<file path="src/rtl/mc_ctrl_fsm.sv">
// Main control FSM of the multicycle MIPS CPU: sequences IF/ID/EX/MEM/WB,
// drives every datapath enable/select and the branch-condition code.
module mc_ctrl_fsm (
   input  logic       clk,
   input  logic       rst,
   input  logic [5:0] Op,
   input  logic [5:0] Funct,
   input  logic       MemReady,
   output logic       PCWrite,
   output logic [3:0] PCWriteCond,
   output logic       IorD,
   output logic       MemRead,
   output logic       MemWrite,
   output logic       IRWrite,
   output logic       RegWrite,
   output logic [1:0] RegDst,
   output logic [1:0] MemtoReg,
   output logic       ALUSrcA,
   output logic [1:0] ALUSrcB,
   output logic [2:0] ALUOp,
   output logic       ExtOp,
   output logic [1:0] PCSource,
   output logic       IllegalOp,
   output logic [3:0] State
);

   typedef enum logic [3:0] {
      S_IF     = 4'd0,
      S_ID     = 4'd1,
      S_MEMADR = 4'd2,
      S_MEMRD  = 4'd3,
      S_MEMWB  = 4'd4,
      S_MEMWR  = 4'd5,
      S_RTEX   = 4'd6,
      S_RTWB   = 4'd7,
      S_BR     = 4'd8,
      S_IEX    = 4'd9,
      S_IWB    = 4'd10,
      S_JMP    = 4'd11,
      S_JAL    = 4'd12,
      S_JR     = 4'd13
   } state_t;

   localparam logic [5:0] OP_RTYPE  = 6'b000000;
   localparam logic [5:0] OP_REGIMM = 6'b000001;
   localparam logic [5:0] OP_J      = 6'b000010;
   localparam logic [5:0] OP_JAL    = 6'b000011;
   localparam logic [5:0] OP_BEQ    = 6'b000100;
   localparam logic [5:0] OP_BNE    = 6'b000101;
   localparam logic [5:0] OP_BLEZ   = 6'b000110;
   localparam logic [5:0] OP_BGTZ   = 6'b000111;
   localparam logic [5:0] OP_ADDI   = 6'b001000;
   localparam logic [5:0] OP_ADDIU  = 6'b001001;
   localparam logic [5:0] OP_SLTI   = 6'b001010;
   localparam logic [5:0] OP_ANDI   = 6'b001100;
   localparam logic [5:0] OP_ORI    = 6'b001101;
   localparam logic [5:0] OP_LUI    = 6'b001111;
   localparam logic [5:0] OP_LW     = 6'b100011;
   localparam logic [5:0] OP_SW     = 6'b101011;
   localparam logic [5:0] FN_JR     = 6'b001000;

   state_t r_state;
   state_t w_next;

   always_ff @(posedge clk) begin
      if (rst) r_state <= S_IF;
      else     r_state <= w_next;
   end

   always_comb begin
      w_next      = r_state;
      PCWrite     = 1'b0;
      PCWriteCond = 4'd0;
      IorD        = 1'b0;
      MemRead     = 1'b0;
      MemWrite    = 1'b0;
      IRWrite     = 1'b0;
      RegWrite    = 1'b0;
      RegDst      = 2'b00;
      MemtoReg    = 2'b00;
      ALUSrcA     = 1'b0;
      ALUSrcB     = 2'b00;
      ALUOp       = 3'b000;
      ExtOp       = 1'b0;
      PCSource    = 2'b00;
      IllegalOp   = 1'b0;
      State       = r_state;

      case (r_state)
         S_IF: begin
            MemRead = 1'b1;
            ALUSrcB = 2'b01;
            IRWrite = MemReady;
            PCWrite = MemReady;
            if (MemReady) w_next = S_ID;
         end
         S_ID: begin
            // Speculatively compute the branch target into ALUOut
            ALUSrcB = 2'b11;
            ExtOp   = 1'b1;
            w_next  = S_IF;
            case (Op)
               OP_RTYPE:  w_next = (Funct == FN_JR) ? S_JR : S_RTEX;
               OP_LW, OP_SW: w_next = S_MEMADR;
               OP_BEQ, OP_BNE, OP_BLEZ, OP_BGTZ, OP_REGIMM: w_next = S_BR;
               OP_ADDI, OP_ADDIU, OP_SLTI, OP_ANDI, OP_ORI, OP_LUI: w_next = S_IEX;
               OP_J:      w_next = S_JMP;
               OP_JAL:    w_next = S_JAL;
               default:   IllegalOp = 1'b1;
            endcase
         end
         S_MEMADR: begin
            ALUSrcA = 1'b1;
            ALUSrcB = 2'b10;
            ExtOp   = 1'b1;
            w_next  = (Op == OP_SW) ? S_MEMWR : S_MEMRD;
         end
         S_MEMRD: begin
            MemRead = 1'b1;
            IorD    = 1'b1;
            if (MemReady) w_next = S_MEMWB;
         end
         S_MEMWB: begin
            RegWrite = 1'b1;
            MemtoReg = 2'b01;
            w_next   = S_IF;
         end
         S_MEMWR: begin
            MemWrite = 1'b1;
            IorD     = 1'b1;
            if (MemReady) w_next = S_IF;
         end
         S_RTEX: begin
            ALUSrcA = 1'b1;
            ALUOp   = 3'b010;
            w_next  = S_RTWB;
         end
         S_RTWB: begin
            RegWrite = 1'b1;
            RegDst   = 2'b01;
            w_next   = S_IF;
         end
         S_BR: begin
            ALUSrcA  = 1'b1;
            ALUOp    = 3'b001;
            PCSource = 2'b01;
            w_next   = S_IF;
            case (Op)
               OP_BEQ:    PCWriteCond = 4'd1;
               OP_REGIMM: PCWriteCond = 4'd2;
               OP_BGTZ:   PCWriteCond = 4'd3;
               OP_BLEZ:   PCWriteCond = 4'd4;
               OP_BNE:    PCWriteCond = 4'd5;
               default:   PCWriteCond = 4'd0;
            endcase
         end
         S_IEX: begin
            ALUSrcA = 1'b1;
            ALUSrcB = 2'b10;
            w_next  = S_IWB;
            case (Op)
               OP_SLTI: begin ALUOp = 3'b101; ExtOp = 1'b1; end
               OP_ANDI: begin ALUOp = 3'b011; ExtOp = 1'b0; end
               OP_ORI:  begin ALUOp = 3'b100; ExtOp = 1'b0; end
               OP_LUI:  begin ALUOp = 3'b110; ExtOp = 1'b0; end
               default: begin ALUOp = 3'b000; ExtOp = 1'b1; end
            endcase
         end
         S_IWB: begin
            RegWrite = 1'b1;
            w_next   = S_IF;
         end
         S_JMP: begin
            PCWrite  = 1'b1;
            PCSource = 2'b10;
            w_next   = S_IF;
         end
         S_JAL: begin
            // PC already holds PC+4, which becomes the link value
            PCWrite  = 1'b1;
            PCSource = 2'b10;
            RegWrite = 1'b1;
            RegDst   = 2'b10;
            MemtoReg = 2'b10;
            w_next   = S_IF;
         end
         S_JR: begin
            PCWrite  = 1'b1;
            PCSource = 2'b11;
            w_next   = S_IF;
         end
         default: w_next = S_IF;
      endcase

      // Reset abandons the instruction: no enable may leak out this cycle
      if (rst) begin
         PCWrite     = 1'b0;
         PCWriteCond = 4'd0;
         IorD        = 1'b0;
         MemRead     = 1'b0;
         MemWrite    = 1'b0;
         IRWrite     = 1'b0;
         RegWrite    = 1'b0;
         RegDst      = 2'b00;
         MemtoReg    = 2'b00;
         ALUSrcA     = 1'b0;
         ALUSrcB     = 2'b00;
         ALUOp       = 3'b000;
         ExtOp       = 1'b0;
         PCSource    = 2'b00;
         IllegalOp   = 1'b0;
         State       = 4'd0;
      end
   end

endmodule

</file>
<file path="config.mk">
export PLATFORM = asap7
export DESIGN_NAME = mc_ctrl_fsm
export DESIGN_NICKNAME = d
export VERILOG_FILES = /design/src/rtl/mc_ctrl_fsm.sv
export SDC_FILE = /design/constraint.sdc
export NUM_CORES = 1
export LEC_CHECK = 0
export ABC_AREA = 1
export ABC_CLOCK_PERIOD_IN_PS = 670
export BUFFER_PORTS_ARGS = -buffer_cell BUFx2_ASAP7_75t_R
export CORE_ASPECT_RATIO = 2
export CORE_MARGIN = 2
export CORE_UTILIZATION = 45
export CORNER = TC
export DETAILED_ROUTE_END_ITERATION = 6
export PLACE_DENSITY = 0.73
export SYNTH_ARGS = -nofsm -noshare
export SYNTH_HDL_FRONTEND = slang
export SYNTH_SLANG_ARGS = --single-unit
</file>
<file path="constraint.sdc">
# times in ps, capacitances in fF
create_clock -name clk -period 670 [get_ports clk]
set_clock_uncertainty 15 [all_clocks]
set_input_delay 134 -clock clk [delete_from_list [all_inputs] [get_ports clk]]
set_output_delay 134 -clock clk [all_outputs]
set_load 5 [all_outputs]
</file>
Word-level counts from Yosys, hierarchy flattened
Cells that the tools add are included.
- flip-flop bits (word level): 4
- RAM bits: 0
- bits in latches: 0
- logic and storage cells: 91
- output and inout bits: 28
- memories kept: 0
- input port bits: 15
- bits in read-only memories: 0
- shift operators: 0
- bitwise gates (word level): 0
- div/mod/pow operators: 0
- multipliers: 0
- $lt $le $gt $ge: 0
- add/subtract/negate cells: 0
- equal/unequal tests: 32
- reductions and logical operators: 16
- multiplexer cells: 42
- operator list (operator ; number):
    equality test 6 x 4 -> 1 bit (second input constant) ; 7
    one-hot mux 4 bit (7 select lines) ; 1
    equality test 4 bit (second input constant) ; 6
    equality test 6 x 3 -> 1 bit (second input constant) ; 4
    two-way mux 4 bit ; 6
    one-hot mux 4 bit (6 select lines) ; 1
    two-way mux 1 bit ; 18
    equality test 4 x 3 -> 1 bit (second input constant) ; 4
    OR reduction 16 bit ; 1
    one-hot mux 3 bit (5 select lines) ; 1
    equality test 6 x 2 -> 1 bit (second input constant) ; 2
    equality test 6 bit (second input constant) ; 2
    one-hot mux 2 bit (3 select lines) ; 2
    one-hot mux 3 bit (4 select lines) ; 1
    OR reduction 2 bit ; 6
    two-way mux 3 bit ; 3
    one-hot mux 3 bit (3 select lines) ; 1
    equality test 4 x 2 -> 1 bit (second input constant) ; 2
    two-way mux 2 bit ; 4
    one-hot mux 2 bit (2 select lines) ; 2
    OR reduction 4 bit ; 2
    equality test 6 x 1 -> 1 bit (second input constant) ; 1
    logical NOT 6 bit ; 1
    inequality test 2 bit (second input constant) ; 3
    7 further kinds ; 9

Logic depth before layout (Yosys ltp)
Gate-level depths: netlist of the first run.
- word-level depth: 5
- depth in mapped cells: 9
- depth with buffers taken out: 8

Least setup slack after synthesis of the first run
No wires, ideal clock.
- path type: input port to output port
- start point: in rst
- end point: out RegDst[1]
- slack: 247.1 ps
- arrival: 273.9 ps
- buffers on the path: 2
- stages: 4
- cell sequence: BUFx6f > NOR2x1 > AND3x1 > BUFx2
- cells in the longest elaborated chain, start to end: 1
- ends and longest elaborated chain (element ; RTL line ; RTL):
    start, declared ; 5 ; input logic rst,
    two-way mux 2 bit ; 196 ; if (rst) begin
    end, declared ; 16 ; output logic [1:0] RegDst,
Every way passes these cells.

Worst setup path after layout of the first run
- start point: in rst
- end point: out PCWrite
- cells in the longest elaborated chain, start to end: 1
- ends and longest elaborated chain (element ; RTL line ; RTL):
    two-way mux 1 bit ; 196 ;
    end, declared ; 9 ; output logic PCWrite,
Every way passes these cells.

==> metrics.csv, run 1 <==
metric,value,unit
core area,33.2,µm²
Initial Utilization,0.478,
Final Hold Violating Endpoints,0,
register area,1.17,µm²
number of DRC markers in iteration 0,25,
data required time of the worst path,521,ps
Fin Setup TNS,0,ps
Placement Rows,30,
Worst setup EP type,output port,
Overflow after GRT,0,
Biggest register,r_state,
Routed Wire Length,390,µm
post-synthesis cell type count,30,
share of post-route cells with drive strength above 1,0.420,
post-route ant nets,0,
clk slew on worst S/H paths,9,ps
Register-to-Register Path Depth,7,
hold path startpoint,r_state[1]$_SDFFE_PP0P_,
"Hold-fix buffers, CTS",0,
first-pass GRT wire length,620,µm
DRC viols,0,
Vias,1280,
Syn Area/Cell,0.105,µm²
area of the multi-input gates,11.9,µm²
synthesized area,15.9,µm²
setup bufs post-CTS,0,
most frequent cells in the layout,"BUFx2, NOR2x1, INVx1",
PD cells,2220,nW/µm²
reg-to-reg startpoint,r_state[1]$_SDFFE_PP0P_,
final period utilization,0.683,
Root Driver,BUFx2,
RSZ-0062 raised after global routing,no,
CP top delay family,buffers and inverters,
"Arr. time, crit path",309,ps
Critical Path Max Stage Delay,38,ps
Crit path top cell by count,BUFx2,
crit path cell chain,BUFx2 > INVx3 > AND3x1 > AND3x4 > AO21x1 > BUFx2,
max reg flops,4,
H-tree depth,1,
CTS-repair resized insts,0,
CTS Buf Count,3,
area grow syn2layout,22.4,%
Ys Warns,1,
total clock sinks,4,
biggest registers after layout,r_state x4,
dpl hpwl,366,µm
die height,12.4,µm
Peak VDD IR,599,µV
routability cong.,0.525,
Place WS,213,ps
"commonest non-fill, non-tap cell in the layout",BUFx2,
CP Buf/Inv Count,3,
Max-Cap Viols,0,
Chip Width,8.20,µm
kind of critical path,primary input to output port,
num ports,43,
largest net degree at the start of global routing,12,
Worst Hold Margin,103,ps
Bufs on Longest Clock Path,2,
vias per cell,5.16,
vias in the first global route,1343,
Final nets,205,
Mapped Nets,166,
Die ar.,102,µm²
outcome,completed,
fmax,2.18,GHz
All-Layer GR Usage,0.0465,
"Slew Viols, Final",0,
CP Launch Type,primary input,
worst hold endpoint,r_state[1]$_SDFFE_PP0P_,
post-route setup slack,212,ps
Filler cells,224,
min-delay worst type,flop to flop,
CP max-delay cell,BUFx2,
fin crit period,458,ps
I/O Buffers,41,
first drt pass iteration count,2,
Slew headroom,0.605,
crit path max fanout,11,
sequential area share after synthesis,0.0735,
r2r setup slk,388,ps
CTS tree,done,
Leak,18.2,nW
"flops & latches, synth",4,
Worst Hold Path Cells,3,
reg-to-reg endpoint,r_state[2]$_SDFFE_PP0P_,
final setup violation count,0,
diode count,0,
cells after synthesis,151,
drt wl/cell,1.57,µm
Worst-Skew Late Latency,34,ps
actual slew at the worst max-slew pin,126,ps
[layer usage]
layer / part of all wire / track usage / wire length [µm] / up-vias
M7: 0 / 0 / 0 / -
M2: 0.29 / 0.0662 / 112 / 661
M3: 0.57 / 0.118 / 221 / 55
M4: 0.085 / 0.0189 / 33 / 17
M1: - / - / - / 547
M6: 0 / 0 / 0 / 0
M5: 0.059 / 0.0184 / 23 / 0
[cell usage after synthesis, drive strengths merged]
library cell  instances  share of area
NOR3                  4          0.040
AND2                 13          0.079
NOR2                 31           0.19
INV                  25          0.084
NAND3                 1          0.010
BUF                   7          0.088
OAI21                 9          0.066
AND3                 10          0.062
AOI21                 7          0.051
DFFHQN                4          0.073
TIELO                 1         0.0028
AO22                  2          0.017
AO21                  8          0.044
AOI211                1          0.011
OA21                  3          0.019
OR3                   2          0.011
OA211                 1         0.0073
AND4                  1         0.0064
NAND2                21           0.14
[logic make-up after synthesis]
| logic type | after synthesis | synth area share |
|---|---|---|
| AO/OA/AOI/OAI | 31 | 0.216 |
| buffers and inverters | 32 | 0.172 |
| other | 1 | 0.00275 |
| AND/OR/NAND/NOR | 83 | 0.536 |
| flip-flops | 4 | 0.0735 |
[layout make-up]
class | count | share of cell area
tap | 60 | 0.0900
inverter | 25 | 0.0683
tie | 1 | 0.00225
clock buffer | 3 | 0.0113
multi-input combinational | 114 | 0.614
sequential | 4 | 0.0600
timing repair buffer | 41 | 0.154
[worst max path at each step]
stage | end | from | cells past startpoint
after floorplan | RegDst[1] | rst | 4
after global placement | PCWrite | rst | 6
after detailed placement | PCWrite | rst | 6
after CTS | PCWrite | rst | 6
after global routing | IllegalOp | Op[2] | 8
final | PCWrite | rst | 6
[per-stage QoR]
| step | cell area, µm² | util | cells | total power [mW] |
|---|---|---|---|---|
| after floorplan | 15.9 | - | 151 | 0.0333 |
| after global placement | 19.2 | 0.578 | 245 | 0.0359 |
| after detailed placement | 19.2 | 0.578 | 245 | 0.0363 |
| after CTS | 19.4 | 0.585 | 248 | 0.0434 |
| after global routing | 19.4 | 0.585 | 248 | 0.0449 |
| final | 19.4 | 0.585 | 248 | 0.0432 |
[worst min-delay path: stages (launching register included)]
cell	delay, ps
DFFHQNx1	89
INVx8	15
NAND2x1	16
AOI21x1	10
[where the power goes]
group | total (mW) | internal (mW) | switching, mW | leakage (nW)
Clock | 0.00716 | 0.00449 | 0.00267 | 0.205
Combinational | 0.0257 | 0.00918 | 0.0165 | 17.1
Sequential | 0.0103 | 0.00809 | 0.00224 | 0.886
(Power assumes the default switching activity.)
==> run 2, diff against run 1 <==
==> config.mk (replaced) <==
export PLATFORM = asap7
export DESIGN_NAME = mc_ctrl_fsm
export DESIGN_NICKNAME = d
export VERILOG_FILES = /design/src/rtl/mc_ctrl_fsm.sv
export SDC_FILE = /design/constraint.sdc
export NUM_CORES = 1
export LEC_CHECK = 0
export ABC_AREA = 0
export ABC_CLOCK_PERIOD_IN_PS = 440
export BUFFER_PORTS_ARGS = -buffer_cell BUFx2_ASAP7_75t_R
export CORE_MARGIN = 2
export CORE_UTILIZATION = 45
export CORNER = TC
export DETAILED_ROUTE_END_ITERATION = 6
export PLACE_DENSITY = 0.76
export SYNTH_ARGS = -nofsm -noshare
export SYNTH_HDL_FRONTEND = slang
export SYNTH_SLANG_ARGS = --single-unit
==> constraint.sdc (replaced) <==
# times in ps, capacitances in fF
create_clock -name clk -period 440 [get_ports clk]
set_clock_uncertainty 15 [all_clocks]
set_input_delay 88 -clock clk [delete_from_list [all_inputs] [get_ports clk]]
set_output_delay 88 -clock clk [all_outputs]
set_load 5 [all_outputs]
==> run 2 against run 1 <==
Clock power grew 54%. Core utilization grew 2.5 points. Sequential power grew 54%. Global-route usage grew 0.32 points. Die area shrank 15%. Flip-flop and latch count is the same. Synthesized area shrank 20%. First-iteration DRC count shrank 8.0%. Via count shrank 0.70%. Register-to-register slack lost 220 ps. Largest cell class unchanged.
==> metrics.csv, run 2 <==
metric,value,unit
die height,9.32,µm
drt wl/cell,1.77,µm
"Arr. time, crit path",279,ps
CTS Buf Count,3,
outcome,completed,
most frequent cells in the layout,"BUFx2, INVx1, AND4x1, AND3x1, NOR2x1",
Overflow after GRT,0,
ys async rst share,0,
RSZ-0062 raised after global routing,no,
I/O Buffers,41,
placed cell area,16.2,µm²
Vias,1271,
share of post-route cells with drive strength above 1,0.463,
total clock sinks,4,
crit path cell chain,BUFx3 > INVx1 > OR4x1 > NOR2x1 > AND4x1 > BUFx2,
final period utilization,0.868,
post-synth top area share,0.0963,
area grow syn2layout,28.9,%
CTS-repair resized insts,0,
Worst setup EP type,output port,
Die ar.,86.8,µm²
largest net degree at the start of global routing,19,
Ys Warns,1,
fin crit period,382,ps
vias in the first global route,1225,
routability cong.,0.528,
PD cells,6980,nW/µm²
data required time of the worst path,337,ps
Biggest register,r_state,
CTS tree,done,
final core occ,0.610,
kind of critical path,flop to output port,
diode count,0,
core area,26.9,µm²
xor/xnor cell area share of the yosys netlist,0.0642,
crit path max fanout,15,
Fin Setup TNS,0,ps
Root Driver,BUFx2,
Tot Pwr,0.114,mW
prevailing post-synth register cell,DFFHQNx1,
NetSw,0.0560,mW
Commonest cells post-synth,"INVx1, AND3x1, AND4x1",
Peak VDD IR,3690,µV
"top cells by area, synth","AND4x1, DFFHQNx1, AND3x1, NOR2x1, AND2x2",
Placement Rows,19,
CP max-delay cell,OR4x1,
main combinational cell family by area after synthesis,simple AND/OR/NAND/NOR gates,
Clock power frac,0.096,
Max-Cap Viols,0,
Synth area leader,AND4x1,
All-Layer GR Usage,0.0497,
num ports,43,
first-pass GRT wire length,585,µm
Syn Area/Cell,0.100,µm²
setup bufs post-CTS,0,
area share of fa/ha/maj cells after synthesis,0,
sequential share of power,0.139,
fin area,16.4,µm²
Leak,15.3,nW
first drt pass iteration count,2,
DRC viols,0,
dpl hpwl,295,µm
number of DRC markers in iteration 0,23,
top-count cell post-synth,INVx1,
clk slew on worst S/H paths,9,ps
sequential area share after synthesis,0.0917,
Worst-Skew Late Latency,34,ps
post-synthesis cell type count,30,
Initial Utilization,0.473,
"Slew Viols, Final",0,
Mapped Nets,142,
"flops & latches, synth",4,
Routed Wire Length,357,µm
Bufs on Longest Clock Path,2,
min-delay worst type,primary input to flop,
actual slew at the worst max-slew pin,54.2,ps
max reg flops,4,
final setup violation count,0,
combinational fraction of design power,0.765,
Critical Path Max Stage Delay,54,ps
"Hold-fix buffers, CTS",0,
Internal,0.0584,mW
biggest registers after layout,r_state x4,
synthesized area,12.7,µm²
cells after synthesis,127,
CP Launch Type,flop,
"commonest non-fill, non-tap cell in the layout",BUFx2,
vias per cell,6.29,
simple-gate area share of the yosys netlist,0.509,
fmax,2.62,GHz
Slew headroom,0.830,
Final nets,181,
Final Hold Violating Endpoints,0,
switching share of power,0.489,
H-tree depth,1,
Chip Width,9.32,µm
Compound-Gate Fraction of Synth Area,0.197,
post-route ant nets,0,
-- run 2: layer usage --
| metal | part of all wire | track usage | wire (µm) | up-vias |
|---|---|---|---|---|
| M1 | - | - | - | 525 |
| M2 | 0.35 | 0.0988 | 125 | 654 |
| M3 | 0.46 | 0.0966 | 164 | 77 |
| M4 | 0.14 | 0.0310 | 49 | 15 |
| M5 | 0.050 | 0.0164 | 18 | 0 |
| M6 | 0 | 0 | 0 | 0 |
| M7 | 0 | 0 | 0 | - |
-- run 2: metrics by stage --
step                instances  setup slack [ps]  hold slack (ps)
detailed placement        199              67.7             82.1
CTS                       202              58.4             73.8
finish                    202              58.1             72.6
floorplan                 127              78.7             88.2
global placement          199              73.4             81.9
global route              202              46.7             74.3
-- run 2: area by class of cell --
type	count	area, µm²
tie	1	0.0437
tap	38	1.11
clock buffer	3	0.219
fill	162	10.5
sequential	4	1.17
multi-input combinational	96	9.80
timing repair buffer	45	3.40
inverter	15	0.656
-- run 2: path summary, 6_finish.rpt --
| check | end | startpoint | cells after the start | slack, ps |
|---|---|---|---|---|
| worst max-delay path | IllegalOp | r_state[2]$_SDFFE_PP0P_ | 6 | 58 |
| worst min-delay path | r_state[0]$_SDFFE_PP0P_ | rst | 2 | 73 |
| worst max register to register | r_state[1]$_SDFFE_PP0P_ | r_state[0]$_SDFFE_PP0P_ | 6 | 172 |
| worst min register to register | r_state[1]$_SDFFE_PP0P_ | r_state[1]$_SDFFE_PP0P_ | 3 | 83 |
-- run 2: power by group through the flow --
stage	Clock, mW	Sequential [mW]	Combinational, mW
CTS	0.0111	0.0159	0.0877
global route	0.0120	0.0161	0.0915
detailed placement	0	0.0162	0.0875
global placement	0	0.0162	0.0870
finish	0.0110	0.0159	0.0875
floorplan	0	0.0174	0.0718
-- run 2: worst max-delay path, delay by kind of cell (launching register included) --
kind | cells | cell delay (ps)
DFF | 1 | 48
buffers and inverters | 3 | 94
and+or+nand+nor | 3 | 101
-- run 2: kinds of logic (layout without fill, tap and decap cells) --
logic type | after synthesis | after routing
buffers and inverters | 26 | 63
and+or+nand+nor | 69 | 69
AOI/OAI and AO/OA | 22 | 22
other | 1 | 1
DFF | 4 | 4
xor gates and xnor gates | 5 | 5
==> run 3, diff against run 2 <==
--- a/config.mk
+++ b/config.mk
@@ -13,6 +13,7 @@
 export CORNER = TC
 export DETAILED_ROUTE_END_ITERATION = 6
 export PLACE_DENSITY = 0.76
+export RECOVER_POWER = 100
 export SYNTH_ARGS = -nofsm -noshare
 export SYNTH_HDL_FRONTEND = slang
 export SYNTH_SLANG_ARGS = --single-unit
==> run 3 against run 2 <==
Non-clock buffer count is the same. First-iteration DRC count is the same. Design area fell by 0.80%. Register-to-register slack worse by 21 ps. Largest cell class unchanged.
==> metrics.csv, run 3 (same netlist as run 2, synthesis figures left out) <==
metric,value,unit
actual slew at the worst max-slew pin,75.2,ps
crit path max fanout,15,
CTS-repair resized insts,0,
wire length on M4,49,µm
"Slew Viols, Final",0,
Peak VDD IR,3420,µV
Die ar.,86.8,µm²
share of post-route cells with drive strength above 1,0.457,
first-pass GRT wire length,585,µm
placed insts,199,
Worst-Skew Late Latency,34,ps
first drt pass iteration count,2,
DRC viols,0,
core area,26.9,µm²
num ports,43,
CP Launch Type,flop,
Max-Cap Viols,0,
area grow syn2layout,27.9,%
Tot Pwr,0.112,mW
Worst Hold Margin,72.8,ps
post-route ant nets,0,
CTS Buf Count,3,
WL M2,123,µm
fin area,16.3,µm²
Leak,14.8,nW
data required time of the worst path,337,ps
vias in the first global route,1225,
H-tree depth,1,
fin crit period,395,ps
CTS tree,done,
clk slew on worst S/H paths,10,ps
final period utilization,0.898,
"commonest non-fill, non-tap cell in the layout",BUFx2,
total clock sinks,4,
Layout Cells excl Fill,202,
outcome,completed,
Vias,1262,
max reg flops,4,
routability cong.,0.528,
"Hold-fix buffers, CTS",0,
Biggest register,r_state,
All-Layer GR Usage,0.0497,
post-route setup slack,44.7,ps
Initial Utilization,0.473,
kind of critical path,flop to output port,
number of DRC markers in iteration 0,23,
Filler cells,165,
Routed Wire Length,356,µm
final core occ,0.605,
Chip Width,9.32,µm
Worst setup EP type,output port,
fmax,2.53,GHz
Final Hold Violating Endpoints,0,
M3 Routed Length,165,µm
placed cell area,16.2,µm²
dpl hpwl,295,µm
Overflow after GRT,0,
setup bufs post-CTS,0,
die height,9.32,µm
PD cells,6920,nW/µm²
biggest registers after layout,r_state x4,
diode count,0,
Root Driver,BUFx2,
min-delay worst type,primary input to flop,
I/O Buffers,41,
RSZ-0062 raised after global routing,no,
vias per cell,6.25,
Bufs on Longest Clock Path,2,
Place WS,67.7,ps
Slew headroom,0.765,
"Arr. time, crit path",292,ps
Final nets,181,
final setup violation count,0,
Placement Rows,19,
most frequent cells in the layout,"BUFx2, INVx1, AND4x1, AND3x1, NOR2x1",
Fin Setup TNS,0,ps
largest net degree at the start of global routing,19,
drt wl/cell,1.76,µm
run 3: cell count changes in the layout (fill, tap and decap cells not counted):
cell    previous run  this run
BUFx2             44        48
AO21x2             1         0
BUFx6f             1         0
BUFx3              3         0
AO21x1             6         7
run 3: layer usage:
metal,vias up,part of all wire,track usage
M1,525,-,-
M7,-,0,0
M2,644,0.35,0.0988
M4,15,0.14,0.0310
M5,0,0.051,0.0164
M3,78,0.46,0.0966
M6,0,0,0
run 3: worst max-delay path, cell delays in order (launching register included):
cell      delay [ps]
DFFHQNx1          47
BUFx2             41
INVx1             36
OR4x1             55
NOR2x1            15
AND4x1            31
BUFx2             29
run 3: report_power, final:
| part | internal [mW] | switching (mW) | leakage, nW | total [mW] |
|---|---|---|---|---|
| clock | 0.00685 | 0.00422 | 0.205 | 0.0111 |
| sequential | 0.0147 | 0.000984 | 0.892 | 0.0157 |
| combinational | 0.0351 | 0.0506 | 13.7 | 0.0857 |
run 3: layout make-up:
class | count | area, µm² | area share
repair buffers | 45 | 3.28 | 0.202
flip-flops and latches | 4 | 1.17 | 0.0717
clock buffers | 3 | 0.219 | 0.0135
inverters | 15 | 0.656 | 0.0404
well taps | 38 | 1.11 | 0.0682
multi-input cells | 96 | 9.78 | 0.602
tie cells | 1 | 0.0437 | 0.00269
run 3: final timing paths:
kind / from / to / slack [ps] / depth (start not counted)
max: r_state[2]$_SDFFE_PP0P_ / IllegalOp / 45 / 6
min reg2reg: r_state[3]$_SDFFE_PP0P_ / r_state[0]$_SDFFE_PP0P_ / 88 / 3
max reg2reg: r_state[1]$_SDFFE_PP0P_ / r_state[1]$_SDFFE_PP0P_ / 150 / 6
min: rst / r_state[0]$_SDFFE_PP0P_ / 73 / 2
